<file path="config.mk">
export PLATFORM = asap7
export DESIGN_NAME = alu_result_serializer
export DESIGN_NICKNAME = d
export VERILOG_FILES = /design/src/rtl/alu_result_serializer.sv
export SDC_FILE = /design/constraint.sdc
export NUM_CORES = 1
export LEC_CHECK = 0
export ABC_AREA = 1
export BUFFER_PORTS_ARGS = -buffer_cell BUFx2_ASAP7_75t_R
export CORE_MARGIN = 1
export CORE_UTILIZATION = 55
export CORNER = BC
export DETAILED_ROUTE_END_ITERATION = 16
export PLACE_DENSITY = 0.8
export SETUP_SLACK_MARGIN = 50.0
export SYNTH_ARGS = -nofsm -noshare
export SYNTH_HDL_FRONTEND = slang
export SYNTH_SLANG_ARGS = --single-unit
</file>
<file path="constraint.sdc">
# times in ps, capacitances in fF
create_clock -name CLK -period 371 [get_ports CLK]
set_clock_uncertainty 20 [all_clocks]
set_input_delay 37.1 -clock CLK [delete_from_list [all_inputs] [get_ports CLK]]
set_output_delay 37.1 -clock CLK [all_outputs]
set_load 10 [all_outputs]
</file>
<file path="src/rtl/alu_result_serializer.sv">
// Serializes WIDTH_IN-bit ALU results into bytes, LSB first, for UART TX.
// Optional frame header byte is enabled by defining ALU_SER_HDR_EN.
//
// Ports:
//   CLK, RST   clock; synchronous active-high reset
//   RES_IN     result word, sampled only when RES_VALID=1
//   RES_VALID  one-cycle result strobe
//   TX_DATA    byte offered downstream (registered)
//   TX_VALID   TX_DATA valid, held until TX_READY
//   TX_READY   downstream accepts when TX_VALID && TX_READY
//   BUSY       frame in flight or hold buffer occupied (registered)
//   OVERFLOW   one-cycle pulse when a result is dropped
module alu_result_serializer #(
  parameter int unsigned     WIDTH_IN = 16,
  parameter logic      [7:0] HDR_BYTE = 8'hA5
) (
  input  logic                CLK,
  input  logic                RST,
  input  logic [WIDTH_IN-1:0] RES_IN,
  input  logic                RES_VALID,
  output logic [7:0]          TX_DATA,
  output logic                TX_VALID,
  input  logic                TX_READY,
  output logic                BUSY,
  output logic                OVERFLOW
);

  localparam int unsigned NUM_BYTES = WIDTH_IN / 8;
  localparam int unsigned IW =
    (NUM_BYTES > 1) ? $clog2(NUM_BYTES) : 1;
  localparam logic [IW-1:0] LAST = IW'(NUM_BYTES - 1);

  localparam logic [1:0] S_IDLE = 2'd0;
  localparam logic [1:0] S_SEND = 2'd1;
`ifdef ALU_SER_HDR_EN
  localparam logic [1:0] S_HDR  = 2'd2;
`endif

  logic [1:0]          st, st_n;
  logic [WIDTH_IN-1:0] sr, sr_n;
  logic [IW-1:0]       idx, idx_n, idx_inc;
  logic [WIDTH_IN-1:0] hb, hb_n;
  logic                hb_v, hbv_n;
  logic [7:0]          txd_n;
  logic                txv_n;
  logic                ovf_n;
  logic                accept;
  logic                last;
  logic                load_en;
  logic [WIDTH_IN-1:0] load_val;

  assign accept  = TX_VALID & TX_READY;
  assign last    = (st == S_SEND) && (idx == LAST);
  assign idx_inc = idx + 1'b1;

  always_comb begin
    st_n     = st;
    sr_n     = sr;
    idx_n    = idx;
    hb_n     = hb;
    hbv_n    = hb_v;
    txd_n    = TX_DATA;
    txv_n    = TX_VALID;
    ovf_n    = 1'b0;
    load_en  = 1'b0;
    load_val = RES_IN;

    unique case (1'b1)
      st == S_IDLE: begin
        if (RES_VALID) load_en = 1'b1;
      end
      accept && last: begin
        // Hold buffer has priority; a coincident new result
        // refills it so nothing is lost.
        if (hb_v) begin
          load_en  = 1'b1;
          load_val = hb;
          hbv_n    = RES_VALID;
          if (RES_VALID) hb_n = RES_IN;
        end else if (RES_VALID) begin
          load_en = 1'b1;
        end else begin
          st_n  = S_IDLE;
          txv_n = 1'b0;
        end
      end
      default: begin
        if (accept) begin
`ifdef ALU_SER_HDR_EN
          if (st == S_HDR) begin
            st_n  = S_SEND;
            idx_n = '0;
            txd_n = sr[7:0];
          end else
`endif
          begin
            idx_n = idx_inc;
            txd_n = sr[{idx_inc, 3'b000} +: 8];
          end
        end
        if (RES_VALID) begin
          if (!hb_v) begin
            hb_n  = RES_IN;
            hbv_n = 1'b1;
          end else begin
            ovf_n = 1'b1;
          end
        end
      end
    endcase

    if (load_en) begin
      sr_n  = load_val;
      idx_n = '0;
      txv_n = 1'b1;
`ifdef ALU_SER_HDR_EN
      st_n  = S_HDR;
      txd_n = HDR_BYTE;
`else
      st_n  = S_SEND;
      txd_n = load_val[7:0];
`endif
    end
  end

  always_ff @(posedge CLK) begin
    if (RST) begin
      st       <= S_IDLE;
      sr       <= '0;
      idx      <= '0;
      hb       <= '0;
      hb_v     <= 1'b0;
      TX_DATA  <= 8'h00;
      TX_VALID <= 1'b0;
      BUSY     <= 1'b0;
      OVERFLOW <= 1'b0;
    end else begin
      st       <= st_n;
      sr       <= sr_n;
      idx      <= idx_n;
      hb       <= hb_n;
      hb_v     <= hbv_n;
      TX_DATA  <= txd_n;
      TX_VALID <= txv_n;
      BUSY     <= (st_n != S_IDLE) | hbv_n;
      OVERFLOW <= ovf_n;
    end
  end

endmodule
</file>
After elaboration in Yosys (flattened, before gate mapping)
Index checks and enable logic that the tools add are counted.
Widths: inputs -> output; s select.
{"block": "totals", "ff_bits": 47, "input_bits": 20, "output_inout_bits": 11, "word_cells": 58}
{"block": "op_classes", "add_sub_neg": 1, "eq_ne": 5, "n_shift": 1, "muxes": 24, "bitwise_logic": 5, "reduce_logical": 13}
{"operator": "$mux 16", "n": 5}
{"operator": "$pmux 16 s2", "n": 1}
{"operator": "$mux 8", "n": 3}
{"operator": "$shiftx 16x5->8", "n": 1}
{"operator": "$mux 1", "n": 9}
{"operator": "$mux 2", "n": 4}
{"operator": "$ne 2x1->1 const B", "n": 3}
{"operator": "$reduce_and 3->1", "n": 2}
{"operator": "$reduce_bool 2->1", "n": 3}
{"operator": "$pmux 1 s2", "n": 2}
{"operator": "$reduce_and 2->1", "n": 2}
{"operator": "$reduce_or 2->1", "n": 2}
{"operator": "$reduce_or 4->1", "n": 1}
{"operator": "$not 1->1", "n": 3}
{"operator": "$eq 2x1->1 const B", "n": 1}
{"operator": "$logic_and 1x1->1", "n": 2}
{"operator": "$logic_not 2->1", "n": 1}
{"operator": "$ne 2x2->1 const B", "n": 1}
{"operator": "$add 1x1->1 const B", "n": 1}
{"operator": "$and 1x1->1", "n": 1}
{"operator": "$or 1x1->1", "n": 1}

Logic depth before layout (Yosys ltp)
Gate-level depths: netlist of the first run.
{"block": "depth", "ltp_word": 7, "depth_mapped": 9, "mapped_depth_nobuf": 8}

Worst setup path before layout of the first run
OpenSTA, ideal clock, no wires.
{"block": "synth_timing", "kind": "register -> register", "start": "register TX_VALID", "end": "register sr[15]", "arrival_ps": 187.8, "required_time_ps": 335.8, "setup_slack_ps": 148.1, "stages_incl_launch_ff": 8, "path_buffers": 1, "path_cell_list": "DFFHQNx1 -> INVx2 -> NAND2x1 -> OAI21x1 -> NAND2x2 -> BUFx6f -> AO21x1 -> AOI21x1"}
{"block": "synth_between", "elab_chain_len": 3, "elab_cells_between_ends": 4, "classes_between": "mux: 2; bitwise: 1; reduce/logical: 1"}
{"element": "from (decl)", "line_no": "22", "text": "output logic TX_VALID,"}
{"element": "from (signal assigned)", "line_no": "144", "text": "TX_VALID <= txv_n;"}
{"element": "$and 1x1->1 *", "line_no": "52", "text": "assign accept = TX_VALID & TX_READY;"}
{"element": "$logic_and 1x1->1 *", "line_no": "72", "text": "accept && last: begin"}
{"element": "$pmux 1 s2 or $mux 16 (tied branches)", "line_no": "68", "text": "unique case (1'b1)"}
{"element": "to (signal assigned)", "line_no": "139", "text": "sr <= sr_n;"}
{"element": "to (decl)", "line_no": "40", "text": "logic [WIDTH_IN-1:0] sr, sr_n;"}
Mark *: on every way between the ends. The rest lies on a longest branch, timed or not.
A chain may end at the register's enable or synchronous reset.

Worst setup path after layout of the first run
{"block": "layout_timing", "start": "register idx", "end": "register sr[4]"}
{"block": "layout_between", "elab_chain_len": 3, "elab_cells_between_ends": 4, "classes_between": "mux: 2; reduce/logical: 2"}
{"element": "from (decl)", "line_no": "41", "text": "logic [IW-1:0] idx, idx_n, idx_inc;"}
{"element": "from (signal assigned)", "line_no": "140", "text": "idx <= idx_n;"}
{"element": "$logic_and 1x1->1 *", "line_no": "53", "text": "assign last = (st == S_SEND) && (idx == LAST);"}
{"element": "$logic_and 1x1->1 *", "line_no": "72"}
{"element": "$pmux 1 s2 or $mux 16 (tied branches)", "line_no": "68"}
Marks and branches as above.

==> results of run 1 <==
-- kinds of logic (layout without fill, tap and decap cells) --
group,after synthesis,count (layout),synth area share
AOI/OAI and AO/OA,133,133,0.3354
and+or+nand+nor,115,115,0.2705
DFF,46,46,0.3228
buffers and inverters,46,73,0.07123
-- placed cells by master (no fill, tap or decap) --
cell type	netlist	final
NAND2x1	59	59
DFFHQNx1	46	46
AOI21x1	43	43
AO21x1	42	42
BUFx2	14	42
NOR2x1	25	25
OA21x2	24	24
OAI21x1	22	22
INVx1	18	18
AND2x2	13	13
NAND3x1	11	11
INVx2	5	5
INVx3	3	3
NAND2x2	3	3
BUFx3	4	3
NOR2x2	2	2
OA211x2	2	2
NOR3x1	1	1
AND4x1	1	1
BUFx12	0	1
BUFx4f	0	1
-- path summary, 6_finish.rpt --
path                                start    end  cells past startpoint
worst min-delay path            RES_IN[2]  hb[2]                      4
worst max-delay path                  idx  sr[4]                      6
worst min register to register      sr[6]  sr[6]                      1
worst max register to register        idx  sr[4]                      6
-- repair_timing --
item	4_1_cts	5_1_grt
hold buffers	6	0
gates resized for setup	0	0
hold endpoints to repair	6	0
endpoints found under the setup margin	0	0
-- critical path, cell delays in order (launching register included) --
cell and delay (ps):
DFFHQNx1 77, INVx2 33, NAND2x2 14, OAI21x1 31
NAND2x2 33, AO21x1 28, AOI21x1 10
-- cell type report --
cell class                      count  area [um2]
Fill cell                         416       26.94
Multi-Input combinational cell    248       25.18
Sequential cell                    46       13.41
Timing Repair Buffer               39       2.887
Tap cell                           62       1.808
Inverter                           26       1.298
Clock buffer                        8      0.7873
-- report_power, final --
group | internal (mW) | switching [mW] | total, mW
registers | 0.202 | 0.00793 | 0.210
logic | 0.0405 | 0.0626 | 0.103
clock network | 0.0465 | 0.0599 | 0.106
-- stage by stage --
step	power, mW	cells	instance area [um2]	worst slack, ps
floorplan	0.3042	340	41.55	148.1
global placement	0.3186	415	44.15	113.4
detailed placement	0.3195	415	44.15	110.2
CTS	0.4218	429	45.37	106.3
global route	0.4318	429	45.37	97.07
finish	0.4197	429	45.37	106.0
-- metal layers --
metal,part of all wire,global-route usage,vias to the layer above,routed length [um]
M1,-,-,1174,-
M2,0.40,0.1838,1480,272
M3,0.49,0.1523,98,329
M4,0.081,0.02596,20,55
M5,0.027,0.01763,0,18
M6,0,0,0,0
M7,0,0,-,0
==> impl_metrics.env, run 1 <==
export IMPL_synthTopCellsByArea="DFFHQNx1, NAND2x1, AOI21x1"
export IMPL_dieArea_um2=114.3
export IMPL_detail_route_wl_per_cell_um=1.576
export IMPL_synthesis_area_um2=41.55
export IMPL_drc_errors=0
export IMPL_finalNetCount=386
export IMPL_ys_types=20
export IMPL_gp_congestion=0.5511
export IMPL_leakage_nw=26.18
export IMPL_slew_headroom=0.6177
export IMPL_grt_max_degree=37
export IMPL_root_buffer="BUFx2"
export IMPL_clockBufferDepth=2
export IMPL_utilization=0.6274
export IMPL_wirelength_um=676
export IMPL_rsz0062_at_grt="no"
export IMPL_synth_most_common_cell="NAND2x1"
export IMPL_status="finished, final reports clean"
export IMPL_critPathKind="register to register"
export IMPL_worst_pin_slew_ps=122.3
export IMPL_rows=31
export IMPL_hpwl_um=504.1
export IMPL_cts_tree="built"
export IMPL_cts_max_level=2
export IMPL_setup_viol_count_final=0
export IMPL_fin_crit_ps=265.0
export IMPL_finalCritPeriodShare=0.7143
export IMPL_maxCapViolCount=0
export IMPL_grt_pass1_vias=2664
export IMPL_die_h_um=10.69
export IMPL_ant_nets=0
export IMPL_num_vias=2772
export IMPL_core_um2=72.32
export IMPL_dr_pass1_iters=3
export IMPL_vias_per_cell=6.462
export IMPL_critical_path_arrival_ps=274
export IMPL_io_pins=31
export IMPL_grt_overflow_total=0
export IMPL_synth_nets=360
export IMPL_final_max_slew_viol_count=0
export IMPL_synth_top_flop_cell="DFFHQNx1"
export IMPL_async_flop_share=0
export IMPL_cts_num_sinks=46
export IMPL_crit_path_start_kind="register"
export IMPL_port_buffers=30
export IMPL_num_antenna_cells=0
export IMPL_area_growth_pct=9.193
export IMPL_start_util=0.5746
export IMPL_p_per_area_mw_per_mm2=9251
export IMPL_synth_top_cell_by_area="DFFHQNx1"
export IMPL_path_max_fanout=15
export IMPL_grt_first_pass_wirelength_mm=1.165
export IMPL_synth_seq_cells=46
export IMPL_cts_clk_slew_worst_paths_ps=29
export IMPL_reg_top3="hb: 16 flops, sr: 16 flops, TX_DATA: 8 flops"
export IMPL_tns_ps=0
export IMPL_ff2ff_setup_slack_ps=106
export IMPL_drive_gt1_frac=0.2698
export IMPL_yosys_warnings=1
export IMPL_hold_ws_ps=3.817
export IMPL_grt_use_total=0.07805
export IMPL_synthCells=340
export IMPL_synth_top_cell_area_share=0.3228
export IMPL_postCtsSetupRepairBufs=0
export IMPL_die_w_um=10.69
export IMPL_synth_top_cells_by_count="NAND2x1, DFFHQNx1, AOI21x1"
export IMPL_cp_end_kind="register"
export IMPL_ys_seq_area_frac=0.3228
export IMPL_vdd_drop_max_v=0.002726
export IMPL_timing_fmax_ghz=3.774
export IMPL_numCtsBuffers=5
export IMPL_cp_data_required_time_ps=380
export IMPL_drt_iter0_markers=37
export IMPL_insertion_delay_ps=41
export IMPL_hold_path_class="input pin to register"
export IMPL_postSynthAreaPerCell_um2=0.1222
export IMPL_hold_violations=0
(Power assumes the default switching activity.)
==> run 2, diff against run 1 <==
Settings changed: CORE_UTILIZATION 55 to 54, PLACE_DENSITY 0.8 to 0.81.
Clock period 371 ps to 240 ps, I/O delays scaled along.
==> run 2 against run 1 <==
  * Combinational power is 83% higher
  * Utilization up 6.5 points
  * Final cell count grew 14%
  * Via count is 15% higher
  * Routed wire length rose by 23%
  * Power increased by 69%
  * Setup slack got worse by 64 ps
  * Clock power grew 83%
  * Non-clock buffer count is 57 higher
  * Largest power group unchanged
==> impl_metrics.env, run 2 (synthesis gave the netlist of run 1 again) <==
export IMPL_status="finished, final reports clean"
export IMPL_startpoint="st[0]"
export IMPL_insertion_delay_ps=43
export IMPL_fin_crit_ps=197.8
export IMPL_final_max_slew_viol_count=0
export IMPL_grt_max_degree=28
export IMPL_cts_clk_slew_worst_paths_ps=32
export IMPL_gp_congestion=0.5835
export IMPL_setup_viol_count_final=0
export IMPL_maxCapViolCount=0
export IMPL_slew_headroom=0.7926
export IMPL_r2r_start="st[0]"
export IMPL_total_power_uw=708.4
export IMPL_layout_common_cells="BUFx2, NAND2x1, DFFHQNx1, AOI21x1, AO21x1"
export IMPL_vias_per_cell=6.495
export IMPL_leakage_nw=34.55
export IMPL_path_max_fanout=5
export IMPL_rsz0062_at_grt="yes"
export IMPL_cts_num_sinks=46
export IMPL_cts_max_level=2
export IMPL_endpoint="TX_DATA[0]"
export IMPL_root_buffer="BUFx2"
export IMPL_start_util=0.5532
export IMPL_timing_fmax_ghz=5.056
export IMPL_cts_tree="built"
export IMPL_critical_path_arrival_ps=210
export IMPL_tns_ps=0
export IMPL_dr_pass1_iters=3
export IMPL_drc_errors=0
export IMPL_final_cells=489
export IMPL_final_common_cell="BUFx2"
export IMPL_port_buffers=30
export IMPL_cp_end_kind="register"
export IMPL_cp_data_required_time_ps=253
export IMPL_die_h_um=10.77
export IMPL_hpwl_um=540.8
export IMPL_num_antenna_cells=0
export IMPL_ff2ff_setup_slack_ps=42
export IMPL_critPathKind="register to register"
export IMPL_p_per_area_mw_per_mm2=13630
export IMPL_crit_path_start_kind="register"
export IMPL_die_w_um=10.77
export IMPL_worst_pin_slew_ps=66.35
export IMPL_area_growth_pct=25.12
export IMPL_clockBufferDepth=2
export IMPL_core_um2=75.12
export IMPL_grt_first_pass_wirelength_mm=1.332
export IMPL_hold_ws_ps=0.8865
export IMPL_dieArea_um2=116.0
export IMPL_numCtsBuffers=5
export IMPL_hold_path_class="input pin to register"
export IMPL_num_vias=3176
export IMPL_dp_cells=426
export IMPL_layout_setup_ws_ps=42.20
export IMPL_drive_gt1_frac=0.3882
export IMPL_wirelength_um=834
export IMPL_rows=32
export IMPL_finalNetCount=444
export IMPL_grt_use_total=0.08985
export IMPL_grt_pass1_vias=2988
export IMPL_r2r_end="TX_DATA[0]"
export IMPL_pre_cts_ws_ps=23.62
export IMPL_drt_iter0_markers=36
export IMPL_grt_overflow_total=0
export IMPL_reg_top3="hb: 16 flops, sr: 16 flops, TX_DATA: 8 flops"
export IMPL_ant_nets=0
export IMPL_detail_route_wl_per_cell_um=1.706
export IMPL_io_pins=31
export IMPL_r2r_cells=7
export IMPL_hold_violations=0
export IMPL_vdd_drop_max_v=0.004151
export IMPL_finalCritPeriodShare=0.8242
run 2: timing repair:
action	in CTS	in global routing
resized for setup	22	19
setup endpoints to repair	44	42
pin swaps	14	18
endpoints found under the hold margin	40	0
setup buffers	18	5
hold buffers	25	0
gates cloned	1	6
run 2: routing by layer:
metal  routed length, um  part of all wire  GRT usage  vias up
M1                     -                 -          -     1289
M2                   318              0.38     0.1980     1715
M3                   430              0.52     0.1948      152
M4                    71             0.085    0.02367       20
M5                    13             0.016    0.01603        0
M6                     0                 0          0        0
M7                     0                 0          0        -
run 2: final cells by class:
cell class              instances  area [um2]
clock buffers                   7      0.8748
clock inverters                 1     0.07290
fillers                       360       23.12
inverters                      26       1.443
multi-input cells             248       25.50
flip-flops and latches         46       13.46
well taps                      64       1.866
repair buffers                 96       8.690
repair inverters                1     0.08748
run 2: how the worst min path moves through the flow:
stage | from | end | slack, ps | depth (start not counted)
after CTS | TX_READY | sr[3] | 0.4 | 6
after global placement | sr[7] | sr[7] | 15 | 1
after global routing | RES_IN[1] | hb[1] | 0.8 | 5
after floorplan | RES_IN[1] | hb[1] | 8 | 2
final | RES_IN[7] | hb[7] | 0.9 | 5
after detailed placement | sr[7] | sr[7] | 15 | 1
run 2: worst max-delay path, cell delays in order (launching register included):
cell and delay [ps]:
DFFHQNx2 59, BUFx3 21, NAND2x2 7, OAI21x1 17, NAND2x2 20, BUFx6f 19, NAND3x2 9, NAND3x1 14
run 2: through the flow:
step | utilization | instance area, um2
detailed placement | 0.6015 | 45.18
floorplan | - | 41.74
finish | 0.6922 | 51.99
CTS | 0.6727 | 50.53
global placement | 0.6015 | 45.18
global route | 0.6922 | 51.99
run 2: where the power goes:
| group | switching (mW) | internal (mW) |
|---|---|---|
| registers | 0.0123 | 0.313 |
| clock network | 0.103 | 0.0918 |
| logic | 0.107 | 0.0817 |
